===== config.mk =====
export PLATFORM = ihp-sg13g2
export DESIGN_NAME = position_avg
export DESIGN_NICKNAME = d
export VERILOG_FILES = /design/src/rtl/position_avg.sv
export SDC_FILE = /design/constraint.sdc
export NUM_CORES = 1
export LEC_CHECK = 0
export BUFFER_PORTS_ARGS = -buffer_cell sg13g2_buf_2
export CAP_MARGIN = 20
export CORE_MARGIN = 20
export CORE_UTILIZATION = 63
export CTS_BUF_LIST = sg13g2_buf_16
export CTS_CLUSTER_DIAMETER = 100
export CTS_CLUSTER_SIZE = 5
export DETAILED_ROUTE_END_ITERATION = 6
export GPL_TIMING_DRIVEN = 0
export PLACE_DENSITY_LB_ADDON = 0.15
export SETUP_SLACK_MARGIN = 0.5
export SKIP_CTS_REPAIR_TIMING = 1
export SYNTH_ARGS = -nofsm -noshare
export SYNTH_HDL_FRONTEND = slang
export SYNTH_SLANG_ARGS = --single-unit

===== constraint.sdc =====
create_clock -name clk -period 3.2 [get_ports clk]
set_input_delay 0.32 -clock clk [delete_from_list [all_inputs] [get_ports clk]]
set_output_delay 0.32 -clock clk [all_outputs]
set_load 0.005 [all_outputs]

===== src/rtl/position_avg.sv =====
// Windowed averaging of the position stage results (X, Y, S) over 2^n samples.
// Each completed window presents floor(sum / 2^n) on the outputs with a one-cycle ready pulse.
module position_avg #(
  parameter int unsigned AVG_LOG2_MAX = 8
) (
  input  logic               clk,
  input  logic               rst,
  input  logic               enable,
  input  logic               clear,
  input  logic [3:0]         avg_log2,
  input  logic               in_valid,
  input  logic signed [31:0] X_IN,
  input  logic signed [31:0] Y_IN,
  input  logic signed [31:0] S_IN,
  output logic signed [31:0] X_AVG,
  output logic signed [31:0] Y_AVG,
  output logic signed [31:0] S_AVG,
  output logic               avg_rdy,
  output logic [8:0]         sample_cnt,
  output logic [15:0]        window_cnt
);

  localparam int unsigned AccW = 32 + AVG_LOG2_MAX;
  localparam logic [3:0]  NMax = 4'(AVG_LOG2_MAX);

  typedef enum logic {StIdle, StAccum} state_e;

  state_e                 state_q, state_d;
  logic [3:0]             n_q, n_d;
  logic signed [AccW-1:0] acc_x_q, acc_x_d;
  logic signed [AccW-1:0] acc_y_q, acc_y_d;
  logic signed [AccW-1:0] acc_s_q, acc_s_d;
  logic [8:0]             cnt_q, cnt_d;
  logic signed [31:0]     x_avg_q, x_avg_d;
  logic signed [31:0]     y_avg_q, y_avg_d;
  logic signed [31:0]     s_avg_q, s_avg_d;
  logic                   rdy_q, rdy_d;
  logic [15:0]            wcnt_q, wcnt_d;

  logic [3:0]             n_eff;
  logic signed [AccW-1:0] sum_x, sum_y, sum_s;
  logic [16:0]            cnt_inc;
  logic [16:0]            win_size;
  logic                   window_done;

  assign n_eff = (avg_log2 > NMax) ? NMax : avg_log2;

  // Sums include the current sample so the completing strobe lands in the average directly.
  assign sum_x = acc_x_q + AccW'(X_IN);
  assign sum_y = acc_y_q + AccW'(Y_IN);
  assign sum_s = acc_s_q + AccW'(S_IN);

  assign cnt_inc     = 17'(cnt_q) + 17'd1;
  assign win_size    = 17'd1 << n_q;
  assign window_done = (cnt_inc >= win_size);

  always_comb begin
    state_d = state_q;
    n_d     = n_q;
    acc_x_d = acc_x_q;
    acc_y_d = acc_y_q;
    acc_s_d = acc_s_q;
    cnt_d   = cnt_q;
    x_avg_d = x_avg_q;
    y_avg_d = y_avg_q;
    s_avg_d = s_avg_q;
    rdy_d   = 1'b0;
    wcnt_d  = wcnt_q;

    unique case (state_q)
      StIdle: begin
        if (enable) begin
          state_d = StAccum;
          n_d     = n_eff;
        end
      end
      StAccum: begin
        if (!enable) begin
          // Leaving ACCUM throws away the partial window.
          state_d = StIdle;
          acc_x_d = '0;
          acc_y_d = '0;
          acc_s_d = '0;
          cnt_d   = '0;
        end else if (clear) begin
          acc_x_d = '0;
          acc_y_d = '0;
          acc_s_d = '0;
          cnt_d   = '0;
          n_d     = n_eff;
        end else if (in_valid) begin
          if (!window_done) begin
            acc_x_d = sum_x;
            acc_y_d = sum_y;
            acc_s_d = sum_s;
            cnt_d   = cnt_q + 9'd1;
          end else begin
            // Arithmetic shift gives floor division, matching the sign convention downstream.
            x_avg_d = 32'(sum_x >>> n_q);
            y_avg_d = 32'(sum_y >>> n_q);
            s_avg_d = 32'(sum_s >>> n_q);
            rdy_d   = 1'b1;
            acc_x_d = '0;
            acc_y_d = '0;
            acc_s_d = '0;
            cnt_d   = '0;
            wcnt_d  = wcnt_q + 16'd1;
            n_d     = n_eff;
          end
        end
      end
    endcase
  end

  always_ff @(posedge clk or negedge rst) begin
    if (!rst) begin
      state_q <= StIdle;
      n_q     <= '0;
      acc_x_q <= '0;
      acc_y_q <= '0;
      acc_s_q <= '0;
      cnt_q   <= '0;
      x_avg_q <= '0;
      y_avg_q <= '0;
      s_avg_q <= '0;
      rdy_q   <= 1'b0;
      wcnt_q  <= '0;
    end else begin
      state_q <= state_d;
      n_q     <= n_d;
      acc_x_q <= acc_x_d;
      acc_y_q <= acc_y_d;
      acc_s_q <= acc_s_d;
      cnt_q   <= cnt_d;
      x_avg_q <= x_avg_d;
      y_avg_q <= y_avg_d;
      s_avg_q <= s_avg_d;
      rdy_q   <= rdy_d;
      wcnt_q  <= wcnt_d;
    end
  end

  assign X_AVG      = x_avg_q;
  assign Y_AVG      = y_avg_q;
  assign S_AVG      = s_avg_q;
  assign avg_rdy    = rdy_q;
  assign sample_cnt = cnt_q;
  assign window_cnt = wcnt_q;

endmodule

===== ihp-sg13g2_excerpts/config.mk =====
# Excerpt of ihp-sg13g2/config.mk
# The design's config.mk overrides what is set with ?=.
export DONT_USE_CELLS += \
sg13g2_lgcp_1 \
sg13g2_sighold \
sg13g2_slgcp_1 \
sg13g2_dfrbp_2
export IO_PLACER_V ?= Metal2
export IO_PLACER_H ?= Metal3
export CORE_MARGIN ?= 17.5
export PLACE_DENSITY ?= 0.65
export MIN_ROUTING_LAYER    ?= Metal2
export MAX_ROUTING_LAYER    ?= Metal5

===== ihp-sg13g2_excerpts/tech.lef =====
# Excerpt of ihp-sg13g2/lef/sg13g2_tech.lef
LAYER Metal1
  TYPE ROUTING ;
  DIRECTION HORIZONTAL ;
  PITCH 0.42 ;
  WIDTH 0.16 ;
END Metal1
LAYER Metal2
  TYPE ROUTING ;
  DIRECTION VERTICAL ;
  PITCH 0.48 ;
  WIDTH 0.20 ;
END Metal2
LAYER Metal3
  TYPE ROUTING ;
  DIRECTION HORIZONTAL ;
  PITCH 0.42 ;
  WIDTH 0.20 ;
END Metal3
LAYER Metal4
  TYPE ROUTING ;
  DIRECTION VERTICAL ;
  PITCH 0.48 ;
  WIDTH 0.20 ;
END Metal4
LAYER Metal5
  TYPE ROUTING ;
  DIRECTION HORIZONTAL ;
  PITCH 0.42 ;
  WIDTH 0.20 ;
END Metal5
# Excerpt of ihp-sg13g2/lef/sg13g2_stdcell.lef
SITE CoreSite
  CLASS CORE ;
  SIZE 0.48 BY 3.78 ;
END CoreSite

===== ihp-sg13g2_excerpts/setRC.tcl =====
# Excerpt of ihp-sg13g2/setRC.tcl
# kohm/um and pF/um, for estimates until the routed wires are extracted.
set_layer_rc -layer Metal2 -resistance 2.53519E-03 -capacitance 1.69121E-04
set_layer_rc -layer Metal3 -resistance 1.54329E-03 -capacitance 1.82832E-04
set_layer_rc -layer Metal4 -resistance 6.31424E-04 -capacitance 1.66454E-04
set_layer_rc -layer Metal5 -resistance 6.84051E-04 -capacitance 8.57431E-05
set_wire_rc -signal -resistance 2.07259E-03 -capacitance 1.73072E-04
set_wire_rc -clock -resistance 2.48603E-03 -capacitance 1.44812E-04

===== ihp-sg13g2_excerpts/cells.lib =====
/* Excerpt of the cell library that the flow read, with its values unchanged. Cells: for some kinds
   of gate, the type with the most total area after synthesis of run 1. It also covers part of the
   worst setup path after layout of run 1. Some of that path's arcs have their delay table, in full.
   Further tables are examples, with their first few index points only. Other cells, attributes and
   tables are omitted. */
/* ihp-sg13g2/lib/sg13g2_stdcell_typ_1p20V_25C.lib */
library (sg13g2_stdcell_typ_1p20V_25C) {
  delay_model : table_lookup;
  capacitive_load_unit (1,pf);
  leakage_power_unit : "1pW";
  time_unit : "1ns";
  voltage_unit : "1V";
  input_threshold_pct_fall : 50;
  input_threshold_pct_rise : 50;
  nom_temperature : 25;
  nom_voltage : 1.2;
  output_threshold_pct_fall : 50;
  output_threshold_pct_rise : 50;
  slew_lower_threshold_pct_fall : 20;
  slew_lower_threshold_pct_rise : 20;
  slew_upper_threshold_pct_fall : 80;
  slew_upper_threshold_pct_rise : 80;
  operating_conditions (sg13g2_stdcell_typ_1p20V_25C) {
    process : 1;
    temperature : 25;
    voltage : 1.2;
  }
  power_lut_template (POWER_7x7ds1) {
    variable_1 : input_transition_time;
    variable_2 : total_output_net_capacitance;
  }
  lu_table_template (TIMING_DELAY_7x7ds1) {
    variable_1 : input_net_transition;
    variable_2 : total_output_net_capacitance;
  }
  power_lut_template (passive_POWER_7x1ds1) {
    variable_1 : input_transition_time;
  }
  cell (sg13g2_buf_1) {
    area : 7.2576;
    cell_leakage_power : 110.317;
    pin (X) {
      direction : "output";
      function : "A";
      max_capacitance : 0.3;
    }
    pin (A) {
      direction : "input";
      capacitance : 0.00226339;
    }
  }
  cell (sg13g2_buf_4) {
    area : 14.5152;
    pin (X) {
      direction : "output";
      function : "A";
      max_capacitance : 1.2;
      timing () {
        related_pin : "A";
        timing_sense : positive_unate;
        timing_type : combinational;
        cell_fall (TIMING_DELAY_7x7ds1) {
          index_1 ("0.0186, 0.0966, 0.174, 0.3294, 0.6408, 1.263, 2.5074");
          index_2 ("0.001, 0.0936, 0.156, 0.2592, 0.432, 0.72, 1.2");
          values ( \
            "0.0624446, 0.126646, 0.162059, 0.219971, 0.3164, 0.47678, 0.744084", \
            "0.0998451, 0.165055, 0.200625, 0.258456, 0.354944, 0.515315, 0.782426", \
            "0.124525, 0.191821, 0.227359, 0.285247, 0.381483, 0.541902, 0.809068", \
            "0.159644, 0.231784, 0.267445, 0.325087, 0.421314, 0.581694, 0.848629", \
            "0.206049, 0.287523, 0.324136, 0.381138, 0.476863, 0.636349, 0.903047", \
            "0.260422, 0.356317, 0.393672, 0.451581, 0.546171, 0.704788, 0.970741", \
            "0.316414, 0.433542, 0.476436, 0.536923, 0.632485, 0.792146, 1.05667" \
          );
        }
      }
    }
    pin (A) {
      direction : "input";
      capacitance : 0.00370215;
    }
  }
  cell (sg13g2_dfrbpq_1) {
    area : 48.9888;
    cell_leakage_power : 510.516;
    pin (Q) {
      direction : "output";
      function : "IQ";
      max_capacitance : 0.3;
    }
    pin (CLK) {
      direction : "input";
      capacitance : 0.00276968;
      internal_power () {
        rise_power (passive_POWER_7x1ds1) {
          index_1 ("0.0186, 0.0966");
          values ( \
            "0.0110468, 0.0106605" \
          );
        }
      }
    }
    pin (D) {
      direction : "input";
      capacitance : 0.00141962;
    }
    pin (RESET_B) {
      direction : "input";
      capacitance : 0.00508666;
    }
    ff (IQ,IQN) {
      clear : "RESET_B'";
      clocked_on : "CLK";
      next_state : "D";
    }
  }
  cell (sg13g2_nand2_1) {
    area : 7.2576;
    cell_leakage_power : 81.2456;
    pin (Y) {
      direction : "output";
      function : "!(A*B)";
      max_capacitance : 0.3;
    }
    pin (A) {
      direction : "input";
      capacitance : 0.00288593;
    }
    pin (B) {
      direction : "input";
      capacitance : 0.00297812;
    }
  }
  cell (sg13g2_nand2_2) {
    area : 10.8864;
    pin (Y) {
      direction : "output";
      function : "!(A*B)";
      max_capacitance : 0.6;
      timing () {
        related_pin : "B";
        timing_sense : negative_unate;
        timing_type : combinational;
        cell_fall (TIMING_DELAY_7x7ds1) {
          index_1 ("0.0186, 0.0966, 0.174, 0.3294, 0.6408, 1.263, 2.5074");
          index_2 ("0.001, 0.0468, 0.078, 0.1296, 0.216, 0.36, 0.6");
          values ( \
            "0.0335398, 0.133185, 0.199677, 0.309473, 0.493418, 0.799786, 1.31017", \
            "0.0573555, 0.170153, 0.237361, 0.347459, 0.53152, 0.838136, 1.34871", \
            "0.0707263, 0.201703, 0.271956, 0.383336, 0.567648, 0.874229, 1.38559", \
            "0.0874377, 0.253501, 0.332187, 0.450887, 0.638709, 0.946017, 1.45676", \
            "0.109149, 0.33448, 0.431088, 0.567201, 0.771483, 1.08904, 1.60204", \
            "0.141235, 0.454795, 0.580609, 0.752435, 0.993675, 1.34648, 1.8855", \
            "0.190172, 0.620193, 0.797667, 1.02807, 1.33693, 1.76615, 2.37824" \
          );
        }
      }
    }
    pin (A) {
      direction : "input";
      capacitance : 0.00559162;
    }
    pin (B) {
      direction : "input";
      capacitance : 0.00571313;
    }
  }
  cell (sg13g2_o21ai_1) {
    area : 9.072;
    cell_leakage_power : 126.64;
    pin (Y) {
      direction : "output";
      function : "!((A1+A2)*B1)";
      max_capacitance : 0.3;
      internal_power () {
        related_pin : "B1";
        rise_power (POWER_7x7ds1) {
          index_1 ("0.0186, 0.0966, 0.174");
          index_2 ("0.001, 0.0234");
          values ( \
            "0.00172614, 0.00224959", \
            "0.00156982, 0.00200902", \
            "0.00172095, 0.00186158" \
          );
        }
      }
    }
    pin (A1) {
      direction : "input";
      capacitance : 0.00337155;
    }
    pin (A2) {
      direction : "input";
      capacitance : 0.0033406;
    }
    pin (B1) {
      direction : "input";
      capacitance : 0.00320963;
    }
  }
  cell (sg13g2_xnor2_1) {
    area : 14.5152;
    cell_leakage_power : 194.767;
    pin (Y) {
      direction : "output";
      function : "!(A^B)";
      max_capacitance : 0.3;
    }
    pin (A) {
      direction : "input";
      capacitance : 0.00562179;
    }
    pin (B) {
      direction : "input";
      capacitance : 0.00508831;
    }
  }
}

Word level (Yosys, flattened, before mapping)
Cells that the tools add are included. W data, S select, Z words.

Flip-flop bits (word level): 247. Bits of input ports: 105. Output and inout bits: 122. Logic and storage cells: 62.

Add/sub/neg operators: 6. $lt $le $gt $ge: 2. Equality and inequality tests: 5. Shift-type cells: 4. Multiplexer cells: 29. Bitwise operators: 2. Reduce and logical (&&, ||, !) cells: 3.

Operators with widths (count): $mux W40 (12); $add A40 B32 Y40 (3); $sshr A40 B4 Y32 (3); $mux W9 (4); $mux W4 (6); $ge A10 B17 Y1 (1); $shl A1 B4 Y17 const A (1); $add A16 B1 Y16 const B (1); $add A9 B1 Y10 const B (1); $add A9 B1 Y9 const B (1); $pmux W4 S2 (1); $mux W1 (6); $reduce_and A5 Y1 (1); $gt A4 B4 Y1 const B (1); $ne A2 B2 Y1 const B (2); $reduce_and A4 Y1 (1); $ne A3 B1 Y1 const B (1); $ne A3 B2 Y1 const B (1); $ne A3 B3 Y1 const B (1); $not A1 Y1 (2); $reduce_and A2 Y1 (1).

Logic depth before layout (Yosys ltp)
Gate-level depths: netlist of run 1.

Depth in word-level cells: 7. Depth in mapped cells: 21. Gate-level depth less buffers: 13.

Worst setup path before layout of run 1
OpenSTA, ideal clock, no wires.

Path type: input-to-reg. From: in X_IN[0]. To: reg x_avg_q[29] (netlist: X_AVG[29]). Setup time: 0.126 ns. Arrival: 2.418 ns. Required time: 3.074 ns. Path slack: 0.655 ns. Stages: 20. Path buffers: 7. Cell sequence: buf_8 -> a22oi_1 -> or4_1 -> buf_2 -> nand4_1 -> buf_2 -> a221oi_1 -> buf_4 -> a21oi_2 -> buf_4 -> or4_1 -> buf_8 -> nand3_1 -> buf_4 -> nand2_2 -> mux2_1 -> xnor2_1 -> mux2_1 -> a221oi_1 -> o21ai_1.

Longest elaborated chain between the ends: 2.

Ends and longest elaborated chain: start, declared (line 12) `input logic signed [31:0] X_IN,`; $add A40 B32 Y40 (line 49) `assign sum_x = acc_x_q + AccW'(X_IN);`; $sshr A40 B4 Y32 (line 99) `x_avg_d = 32'(sum_x >>> n_q);`; end signal, assigned (line 135) `x_avg_q <= x_avg_d;`; end, declared (line 34) `logic signed [31:0] x_avg_q, x_avg_d;`.

No other way between the ends. A chain may end at the register's enable or synchronous reset.

Worst setup path after layout of run 1
From: reg acc_x_q[18]. To: reg x_avg_q[26] (netlist: X_AVG[26]).

Longest elaborated chain between the ends: 2.

Ends and longest elaborated chain: start, declared (line 30) `logic signed [AccW-1:0] acc_x_q, acc_x_d;`; start signal, assigned (line 119) `acc_x_q <= '0;`; start signal, assigned (line 131) `acc_x_q <= acc_x_d;`; $add A40 B32 Y40 (line 49); $sshr A40 B4 Y32 (line 99).

No other way between the ends.

Use of the excerpt's cells after synthesis of run 1
Instances and area: dfrbpq_1 (count 247, area 12100.2 um^2); o21ai_1 (count 435, area 3946.3 um^2); nand2_1 (count 390, area 2830.5 um^2); buf_1 (count 345, area 2503.9 um^2); xnor2_1 (count 157, area 2278.9 um^2); buf_4 (count 29, area 420.9 um^2); nand2_2 (count 6, area 65.3 um^2); other types (28) (count 1919, area 21229.4 um^2); all cells (count 3528, area 45375.5 um^2).

Slew, load and delay along the final worst setup path of run 1
Loads are pin plus wire capacitance. Wire resistance can move a delay away from a plain table lookup.

Path type: reg-to-reg. Launch clock arrival: 0.2850 ns.

Arcs: dfrbpq_1 (arc CLK to Q, edges rise to rise, wire delay to the input 0.0000 ns, slew at the input 0.0223 ns, fanout 1, load capacitance 0.0115 pF, arc delay 0.1886 ns, output arrival 0.4736 ns); buf_8 (arc A to X, edges rise to rise, wire delay to the input 0.0001 ns, slew at the input 0.0558 ns, fanout 3, load capacitance 0.0172 pF, arc delay 0.0802 ns, output arrival 0.5540 ns); buf_2 (arc A to X, edges rise to rise, wire delay to the input 0.0001 ns, slew at the input 0.0236 ns, fanout 8, load capacitance 0.0383 pF, arc delay 0.1154 ns, output arrival 0.6695 ns); nand2_2 (arc B to Y, edges rise to fall, wire delay to the input 0.0005 ns, slew at the input 0.0868 ns, fanout 5, load capacitance 0.0208 pF, arc delay 0.1024 ns, output arrival 0.7724 ns); a221oi_1 (arc B2 to Y, edges fall to rise, wire delay to the input 0.0002 ns, slew at the input 0.0766 ns, fanout 2, load capacitance 0.0130 pF, arc delay 0.2366 ns, output arrival 1.0093 ns); nor2_1 (arc A to Y, edges rise to fall, wire delay to the input 0.0002 ns, slew at the input 0.2226 ns, fanout 1, load capacitance 0.0093 pF, arc delay 0.1107 ns, output arrival 1.1202 ns); a221oi_1 (arc B2 to Y, edges fall to rise, wire delay to the input 0.0001 ns, slew at the input 0.0741 ns, fanout 2, load capacitance 0.0102 pF, arc delay 0.2108 ns, output arrival 1.3311 ns); o21ai_1 (arc A2 to Y, edges rise to fall, wire delay to the input 0.0002 ns, slew at the input 0.1904 ns, fanout 1, load capacitance 0.0041 pF, arc delay 0.0945 ns, output arrival 1.4258 ns); a221oi_1 (arc B1 to Y, edges fall to rise, wire delay to the input 0.0000 ns, slew at the input 0.0545 ns, fanout 1, load capacitance 0.0091 pF, arc delay 0.1807 ns, output arrival 1.6065 ns); buf_4 (arc A to X, edges rise to rise, wire delay to the input 0.0001 ns, slew at the input 0.1789 ns, fanout 3, load capacitance 0.0172 pF, arc delay 0.1573 ns, output arrival 1.7640 ns); buf_4 (arc A to X, edges rise to rise, wire delay to the input 0.0003 ns, slew at the input 0.0410 ns, fanout 8, load capacitance 0.0412 pF, arc delay 0.1154 ns, output arrival 1.8797 ns); nand3_1 (arc C to Y, edges rise to fall, wire delay to the input 0.0007 ns, slew at the input 0.0563 ns, fanout 1, load capacitance 0.0047 pF, arc delay 0.0923 ns, output arrival 1.9727 ns); buf_4 (arc A to X, edges fall to fall, wire delay to the input 0.0000 ns, slew at the input 0.0780 ns, fanout 6, load capacitance 0.0327 pF, arc delay 0.1130 ns, output arrival 2.0858 ns); a221oi_1 (arc A2 to Y, edges fall to rise, wire delay to the input 0.0001 ns, slew at the input 0.0398 ns, fanout 1, load capacitance 0.0040 pF, arc delay 0.1534 ns, output arrival 2.2394 ns); buf_2 (arc A to X, edges rise to rise, wire delay to the input 0.0000 ns, slew at the input 0.1176 ns, fanout 3, load capacitance 0.0177 pF, arc delay 0.1261 ns, output arrival 2.3655 ns); xnor2_1 (arc A to Y, edges rise to rise, wire delay to the input 0.0002 ns, slew at the input 0.0491 ns, fanout 3, load capacitance 0.0136 pF, arc delay 0.1406 ns, output arrival 2.5063 ns); o21ai_1 (arc A1 to Y, edges rise to fall, wire delay to the input 0.0001 ns, slew at the input 0.1412 ns, fanout 1, load capacitance 0.0055 pF, arc delay 0.1051 ns, output arrival 2.6115 ns); a221oi_1 (arc A2 to Y, edges fall to rise, wire delay to the input 0.0000 ns, slew at the input 0.0630 ns, fanout 2, load capacitance 0.0148 pF, arc delay 0.2595 ns, output arrival 2.8711 ns); a22oi_1 (arc B1 to Y, edges rise to fall, wire delay to the input 0.0002 ns, slew at the input 0.2489 ns, fanout 1, load capacitance 0.0196 pF, arc delay 0.2031 ns, output arrival 3.0744 ns); o21ai_1 (arc A1 to Y, edges fall to rise, wire delay to the input 0.0007 ns, slew at the input 0.1832 ns, fanout 1, load capacitance 0.0027 pF, arc delay 0.1286 ns, output arrival 3.2037 ns).

Arrival: 3.2037 ns. Required time: 3.3522 ns. Path slack: 0.1485 ns.

==> results_dict.tcl, run 1 <==
set metrics [dict create \
    cp_max_fo 8 \
    skew_ns 0.0106 \
    critical_path_class "flip-flop to flip-flop" \
    grt_max_degree 10 \
    hpwl_mm 119 \
    grt_use_total 0.196 \
    dr.first_iter.drc_count 3190 \
    clock-sinks 247 \
    p_sw_frac 0.310 \
    max_cap_violations 0 \
    power_density_nw_per_um2 270 \
    rsz0062_at_grt "yes" \
    p_switching_mw 4.55 \
    synth_cells 3528 \
    vias_per_cell 7.37 \
    die_w_um 308 \
    pwr-share-clk 0.290 \
    avgSynthCellArea_um2 12.9 \
    fin_crit_sh 0.954 \
    whs_path_depth 1 \
    busiest_layer "Metal2" \
    syn_area_um2 45400 \
    synth_common_cells "o21ai_1, nand2_1, buf_1" \
    cts.path.max_buffers 3 \
    cp_slowest_stage_delay_ns 0.26 \
    cp_slowest_cell "a221oi_1" \
    cts-root-buf "buf_16" \
    max-slew-margin-rel 0.790 \
    peakVddDrop_uv 8780 \
    synthTopCellsByArea "dfrbpq_1, o21ai_1, nand2_1, buf_1, xnor2_1" \
    synth.distinct_cells 35 \
    seq_area_um2 12100 \
    grt_pass1_vias 27700 \
    drv_fanout 0 \
    drtAntennaViolNets 0 \
    drive_above_1_share 0.137 \
    setup_tns_ns 0 \
    combPwrFrac 0.331 \
    cts_tree "done" \
    metal4_usage 0.0586 \
    place.gp.congestion 0.647 \
    tightest_slew_ns 0.527 \
    p_total_mw 14.6 \
    coreArea_um2 70900 \
    drc 0 \
    synth-seq-cells 247 \
    crit_chain "buf_8 > buf_2 > nand2_2 > a221oi_1 > nor2_1 > a221oi_1 > o21ai_1 > a221oi_1 > buf_4 > buf_4 > nand3_1 > buf_4 > a221oi_1 > buf_2 > xnor2_1 > o21ai_1 > a221oi_1 > a22oi_1 > o21ai_1" \
    outcome "finished clean" \
    fin_nets 4318 \
    required_ns 3.35 \
    grt_use_metal2 0.414 \
    synth.top_cell.area_share 0.267 \
    yosysSeqAreaShare 0.267 \
    syn_nets 3633 \
    ios 227 \
    cts_buffers 59 \
    syn_to_final_growth_pct 19.8 \
    worstRegToRegCells 19 \
    die_h_um 308 \
    yosysTopAreaCell "dfrbpq_1" \
    clk_pin_slew_ns 0.02 \
    crit_cells 19 \
    grt_overflow 0 \
    drv_slew 0 \
    whs_ns 0.151 \
    critPathCaptureType "flip-flop" \
    r2r-end "X_AVG[26]$_DFFE_PN0P_" \
    n_antenna_cell 0 \
    grt_use_metal3 0.312 \
    synth.most_common_cell "o21ai_1" \
    setup_viol 0 \
    hold_class "input pin to flip-flop" \
    routed_wl_mm 153 \
    crit_family "compound AO/OA/AOI/OAI gates" \
    io_buffers 148 \
    timing.fmax_mhz 328 \
    num_vias 31100 \
    rr_startpoint "acc_x_q[18]$_DFFE_PN0P_" \
    p_leak_nw 1430 \
    fillers 3153 \
    min_to "state_q$_DFF_PN0_" \
    regToRegSetupSlack_ns 0.15 \
    internal-power_mw 10.1 \
    initial_core_util 0.640 \
    grt_pass1_wl_mm 212 \
    yosysWarningCount 1 \
    share_seq_of_total_power 0.379 \
    cp.arrival_ns 3.20 \
    fp-row-count 70 \
    antenna_found_initial 0 \
    n_tap_cell 0 \
    timing.final.hold_violations 0 \
    crit_top_cell "a221oi_1" \
    fin_crit_ns 3.05 \
    drt_pass1_iterations 5 \
    routedWlPerCell_um 36.2 \
    cts_htree_levels 3 \
    multi_input_area_um2 28700 \
    clk_latency_ns 0.29 \
    ys.flop_type "dfrbpq_1" \
    cp-start-kind "flip-flop" \
    die-area_um2 95100 \
    cp.buffers_inverters 6 \
    hp-start "enable" \
]
==> layer usage <==
| layer | share of wire | up-vias | routed length [um] |
|---|---|---|---|
| Metal1 | - | 13700 | - |
| Metal2 | 0.38 | 14000 | 57900 |
| Metal3 | 0.42 | 2936 | 64600 |
| Metal4 | 0.16 | 472 | 25100 |
| Metal5 | 0.035 | - | 5290 |
==> stage by stage <==
stage               area, um^2  setup slack [ns]  utilization  cells
global route             54300             0.120        0.767   4220
global placement         46700            -0.627        0.659   3676
detailed placement       48500            -0.235        0.684   3916
floorplan                45400             0.655            -   3528
CTS                      51400            -0.253        0.726   3984
finish                   54300             0.148        0.767   4220
==> worst max path at each step <==
stage / end / slack, ns / start
floorplan: X_AVG[29]$_DFFE_PN0P_ / 0.66 / X_IN[0]
global placement: Y_AVG[11]$_DFFE_PN0P_ / -0.63 / rst
detailed placement: acc_x_q[14]$_DFFE_PN0P_ / -0.23 / n_q[0]$_DFFE_PN0P_
CTS: acc_x_q[14]$_DFFE_PN0P_ / -0.25 / n_q[0]$_DFFE_PN0P_
global route: X_AVG[26]$_DFFE_PN0P_ / 0.12 / acc_x_q[1]$_DFFE_PN0P_
finish: X_AVG[26]$_DFFE_PN0P_ / 0.15 / acc_x_q[18]$_DFFE_PN0P_
==> kinds of logic (layout without fill, tap and decap cells) <==
kind of cell           Yosys count  after routing  share of synthesized area
XOR/XNOR                       260            260                     0.0832
AO/OA/AOI/OAI                  942            942                      0.210
multiplexers                   147            147                     0.0803
flip-flops                     247            247                      0.267
AND/OR/NAND/NOR               1304           1304                      0.252
buffers and inverters          628           1320                      0.108
==> sequential cells by signal, summed over array words and instances (netlist names) <==
name	flops
sample_cnt	9
window_cnt	16
avg_rdy	1
acc_y_q	40
state_q	1
n_q	4
acc_s_q	40
S_AVG	32
X_AVG	32
Y_AVG	32
acc_x_q	40
==> layout by cell type, fill, tap and decap left out, drive strengths merged, types with 77 or more instances in the layout <==
master,count
nor2,253
a221oi,77
nor3,109
mux2,98
xor2,103
xnor2,157
buf,1168
nand2,396
and2,89
nand3,110
o21ai,435
a21o,88
a22oi,119
dfrbpq,247
inv,152
a21oi,223
==> final cells by class <==
cell class,count,area share
plain buffers,479,0.0799
clock buffers,65,0.0543
clock inverters,3,0.000300
inverters,149,0.0150
multi-input cells,2653,0.528
flip-flops and latches,247,0.223
repair buffers,624,0.0996
==> power by group through the flow <==
stage	Clock [mW]	Combinational, mW	Sequential (mW)
2_1_floorplan	0	2.63	5.38
4_1_cts	4.19	4.32	5.53
3_3_place_gp	0	4.02	5.58
6_report	4.25	4.85	5.55
5_1_grt	4.34	5.09	5.59
3_5_place_dp	0	4.28	5.55
(Power assumes the default switching activity.)
==> inputs of run 2 (changes only) <==
BUFFER_PORTS_ARGS = unset   (was -buffer_cell sg13g2_buf_2)
CAP_MARGIN = 10   (was 20)
CORE_UTILIZATION = 65   (was 63)
DONT_BUFFER_PORTS = 1   (was unset)
==> results_dict.tcl, run 2 (synthesis gave the netlist of run 1 again) <==
set metrics [dict create \
    n_tap_cell 0 \
    syn_to_final_growth_pct 16.5 \
    cts_tree "done" \
    metal3_wirelength_mm 63.0 \
    power_density_nw_per_um2 269 \
    fin_area_um2 52800 \
    tightest_slew_ns 0.605 \
    initial_core_util 0.659 \
    drt_pass1_iterations 5 \
    routed_wl_mm 150 \
    drive_above_1_share 0.115 \
    top_layer "Metal5" \
    peakVddDrop_uv 26100 \
    coreArea_um2 68900 \
    p_sw_frac 0.309 \
    drc 0 \
    timing.final.hold_violations 0 \
    cp-start-kind "flip-flop" \
    timing.fmax_mhz 313 \
    skew_ns 0.0177 \
    cts-root-buf "buf_16" \
    clk_latency_ns 0.30 \
    fin_nets 4128 \
    clock-sinks 247 \
    critPathCaptureType "flip-flop" \
    setup_tns_ns 0 \
    fin_util 0.767 \
    worstRegToRegCells 18 \
    fin_crit_sh 0.997 \
    n_antenna_cell 0 \
    whs_path_depth 0 \
    grt_max_degree 248 \
    cts_buffers 59 \
    hpwl_mm 115 \
    clk_pin_slew_ns 0.02 \
    routedWlPerCell_um 37.3 \
    final_cell_mix "buf_1, o21ai_1, nand2_1" \
    outcome "finished clean" \
    grt_pass1_wl_mm 208 \
    p_leak_nw 1380 \
    pwr-share-clk 0.297 \
    metal2Wirelength_mm 56.8 \
    max_cap_violations 0 \
    drv_slew 0 \
    vias_per_cell 7.58 \
    setup_viol 0 \
    required_ns 3.35 \
    cp.arrival_ns 3.34 \
    max-slew-margin-rel 0.759 \
    die-area_um2 92600 \
    hold_class "input pin to flip-flop" \
    wl_metal4_mm 24.7 \
    final_common_cell "buf_1" \
    fp-row-count 69 \
    die_w_um 304 \
    internal-power_mw 9.83 \
    cp_max_fo 8 \
    cts_htree_levels 3 \
    p_switching_mw 4.39 \
    fin_crit_ns 3.19 \
    share_seq_of_total_power 0.398 \
    io_buffers 0 \
    grt_overflow 0 \
    postPlaceCellArea_um2 46800 \
    antenna_found_initial 0 \
    cts.path.max_buffers 3 \
    num_vias 30500 \
    combPwrFrac 0.305 \
    dr.first_iter.drc_count 3205 \
    grt_pass1_vias 26800 \
    die_h_um 304 \
    place.gp.congestion 0.646 \
    reg_top3 "acc_s_q x40, acc_x_q x40, acc_y_q x40" \
    drtAntennaViolNets 0 \
    drv_fanout 0 \
    grt_use_total 0.197 \
    critical_path_class "flip-flop to flip-flop" \
    rsz0062_at_grt "yes" \
    ios 227 \
    p_total_mw 14.2 \
]
run 2: changes by cell type in the layout (fill, tap and decap cells not counted), sizes merged:
cell  change
buf     -190
inv       -1
run 2: layer usage:
| metal | up-vias | track usage |
|---|---|---|
| Metal1 | 13300 | - |
| Metal2 | 13900 | 0.420 |
| Metal3 | 2965 | 0.308 |
| Metal4 | 383 | 0.0561 |
| Metal5 | - | 0.0181 |
run 2: final timing paths:
check                                        startpoint                 endpoint  slack, ns
worst max-delay path            acc_x_q[18]$_DFFE_PN0P_    X_AVG[26]$_DFFE_PN0P_      0.009
worst min-delay path                             enable        state_q$_DFF_PN0_       0.06
worst max register to register  acc_x_q[18]$_DFFE_PN0P_    X_AVG[26]$_DFFE_PN0P_      0.009
worst min register to register  acc_y_q[39]$_DFFE_PN0P_  acc_y_q[39]$_DFFE_PN0P_       0.30
max in group asynchronous                           rst  acc_y_q[26]$_DFFE_PN0P_       2.73
min in group asynchronous                           rst   acc_s_q[5]$_DFFE_PN0P_       0.18
run 2: per-stage QoR:
| stage | std cells | setup slack (ns) | hold WS (ns) |
|---|---|---|---|
| after detailed placement | 3724 | -0.337 | 0.287 |
| after global routing | 4029 | 0.00965 | 0.0235 |
| final | 4029 | 0.00950 | 0.0648 |
| after CTS | 3791 | -0.355 | 0.0275 |
| after global placement | 3528 | 0.00812 | 0.284 |
| after floorplan | 3528 | 0.655 | 0.268 |
run 2: cell type report:
class	instances	area [um^2]
clock inverters	2	12.7
multi-input cells	2653	28800
flip-flops and latches	247	12100
repair buffers	434	3810
plain buffers	479	4360
inverters	149	813
fillers	3040	16000
clock buffers	65	2950
run 2: power groups by stage:
stage | clock network, mW | registers (mW) | logic [mW]
after detailed placement | 0 | 5.70 | 3.72
after CTS | 4.18 | 5.68 | 3.77
after floorplan | 0 | 5.38 | 2.63
after global routing | 4.32 | 5.73 | 4.53
after global placement | 0 | 5.68 | 3.47
final | 4.22 | 5.66 | 4.34
run 2: critical path: stages, from the launching register on:
cell      delay, ns
dfrbpq_2       0.19
buf_8          0.07
buf_4          0.11
nand2_2        0.06
a221oi_1       0.29
nor2_1         0.13
a221oi_1       0.23
o21ai_1        0.12
a221oi_1       0.20
buf_4          0.15
buf_8          0.08
nand3_1        0.08
buf_4          0.11
a221oi_1       0.23
xnor2_1        0.21
o21ai_1        0.12
a221oi_1       0.28
a22oi_1        0.27
o21ai_1        0.14
==> inputs of run 3 (changes only) <==
GPL_TIMING_DRIVEN = 1   (was 0)
==> results_dict.tcl, run 3 (synthesis gave the netlist of run 1 again) <==
set metrics [dict create \
    cts-root-buf "buf_16" \
    seq_area_um2 12100 \
    antenna_found_initial 0 \
    timing.fmax_mhz 374 \
    fp-row-count 69 \
    final_common_cell "o21ai_1" \
    coreArea_um2 68900 \
    drtAntennaViolNets 0 \
    hp-start "enable" \
    vias_per_cell 7.41 \
    required_ns 3.35 \
    setup_viol 0 \
    critical_path_class "flip-flop to flip-flop" \
    grt_use_total 0.151 \
    final_cell_mix "o21ai_1, nand2_1, buf_1" \
    fin_crit_sh 0.837 \
    drv_slew 0 \
    cp.arrival_ns 2.82 \
    min_to "state_q$_DFF_PN0_" \
    grt_pass1_vias 23700 \
    p_leak_nw 1620 \
    outcome "finished clean" \
    drive_above_1_share 0.0521 \
    regToRegSetupSlack_ns 0.52 \
    rsz0062_at_grt "yes" \
    reg_top3 "acc_s_q x40, acc_x_q x40, acc_y_q x40" \
    fillers 3411 \
    cts_buffers 59 \
    num_vias 26000 \
    timing.final.hold_violations 0 \
    tightest_slew_ns 0.623 \
    dp_cells 3325 \
    die_h_um 304 \
    dr.first_iter.drc_count 2216 \
    grt_pass1_wl_mm 168 \
    cp_max_fo 5 \
    cts_tree "done" \
    rr_startpoint "acc_x_q[18]$_DFFE_PN0P_" \
    drt_pass1_iterations 5 \
    cp-start-kind "flip-flop" \
    cts.path.max_buffers 3 \
    syn_to_final_growth_pct 4.58 \
    initial_core_util 0.659 \
    clk_pin_slew_ns 0.02 \
    max-slew-margin-rel 0.751 \
    hpwl_mm 87.8 \
    clock-sinks 247 \
    fin_nets 3609 \
    place.gp.congestion 0.555 \
    power_density_nw_per_um2 282 \
    max_cap_violations 0 \
    die_w_um 304 \
    cts_htree_levels 3 \
    fin_crit_ns 2.68 \
    io_buffers 0 \
    ios 227 \
    routed_wl_mm 113 \
    grt_overflow 0 \
    drv_fanout 0 \
    grt_max_degree 248 \
    r2r-end "X_AVG[24]$_DFFE_PN0P_" \
    clk_latency_ns 0.29 \
    drc 0 \
    worstRegToRegCells 15 \
    peakVddDrop_uv 6010 \
    n_antenna_cell 0 \
    setup_tns_ns 0 \
    hold_class "input pin to flip-flop" \
    whs_path_depth 0 \
    routedWlPerCell_um 32.1 \
    final_cells 3511 \
    die-area_um2 92600 \
    skew_ns 0.00824 \
    critPathCaptureType "flip-flop" \
    n_tap_cell 0 \
    multi_input_area_um2 28500 \
]
-- run 3: changes by cell type in the layout (fill, tap and decap cells not counted), sizes merged --
cell  delta
buf    -519
inv      +1
-- run 3: layout make-up --
class	count	area share
flip-flops and latches	247	0.255
repair buffers	394	0.0644
clock buffers	65	0.0621
multi-input cells	2653	0.601
clock inverters	3	0.000344
inverters	149	0.0171
-- run 3: through the flow --
| step | util | area (um^2) | hold slack, ns | setup slack [ns] | total power, mW |
|---|---|---|---|---|---|
| 2_1_floorplan | - | 45400 | 0.268 | 0.655 | 8.01 |
| 6_report | 0.689 | 47500 | 0.0659 | 0.523 | 13.4 |
| 5_1_grt | 0.689 | 47500 | 0.0231 | 0.376 | 13.8 |
| 3_5_place_dp | 0.630 | 43400 | 0.276 | 0.344 | 8.97 |
| 4_1_cts | 0.673 | 46300 | 0.0289 | 0.434 | 13.1 |
| 3_3_place_gp | 0.630 | 43400 | 0.275 | 0.457 | 8.87 |
-- run 3: how the worst max path moves through the flow --
stage	startpoint	endpoint	slack (ns)	cells past startpoint
2_1_floorplan	X_IN[0]	X_AVG[29]$_DFFE_PN0P_	0.66	20
6_report	acc_x_q[18]$_DFFE_PN0P_	X_AVG[24]$_DFFE_PN0P_	0.52	15
3_3_place_gp	X_IN[0]	X_AVG[24]$_DFFE_PN0P_	0.46	16
4_1_cts	acc_x_q[1]$_DFFE_PN0P_	X_AVG[24]$_DFFE_PN0P_	0.43	16
3_5_place_dp	X_IN[0]	X_AVG[24]$_DFFE_PN0P_	0.34	16
5_1_grt	acc_x_q[18]$_DFFE_PN0P_	X_AVG[26]$_DFFE_PN0P_	0.38	14
-- run 3: critical path: stages, from the launching register on --
cell and delay, ns:
dfrbpq_2 0.20, nand2_2 0.06, a221oi_1 0.23, nor2_1 0.10, a221oi_1 0.24, o21ai_1 0.11
a221oi_1 0.16, buf_2 0.13, nand3_1 0.23, a221oi_1 0.34, xnor2_1 0.22, nor2_1 0.07
a221oi_1 0.11, buf_2 0.13, a22oi_1 0.13, o21ai_1 0.07
-- run 3: power breakdown --
group,switching (mW),internal (mW)
clock network,1.24,2.94
logic,1.98,1.40
registers,0.628,5.17
-- run 3: per-layer routing --
| metal | routed length [um] | GRT usage | part of all wire |
|---|---|---|---|
| Metal2 | 51800 | 0.358 | 0.46 |
| Metal4 | 8560 | 0.00748 | 0.076 |
| Metal3 | 52000 | 0.250 | 0.46 |
| Metal5 | 227 | 0 | 0.0020 |
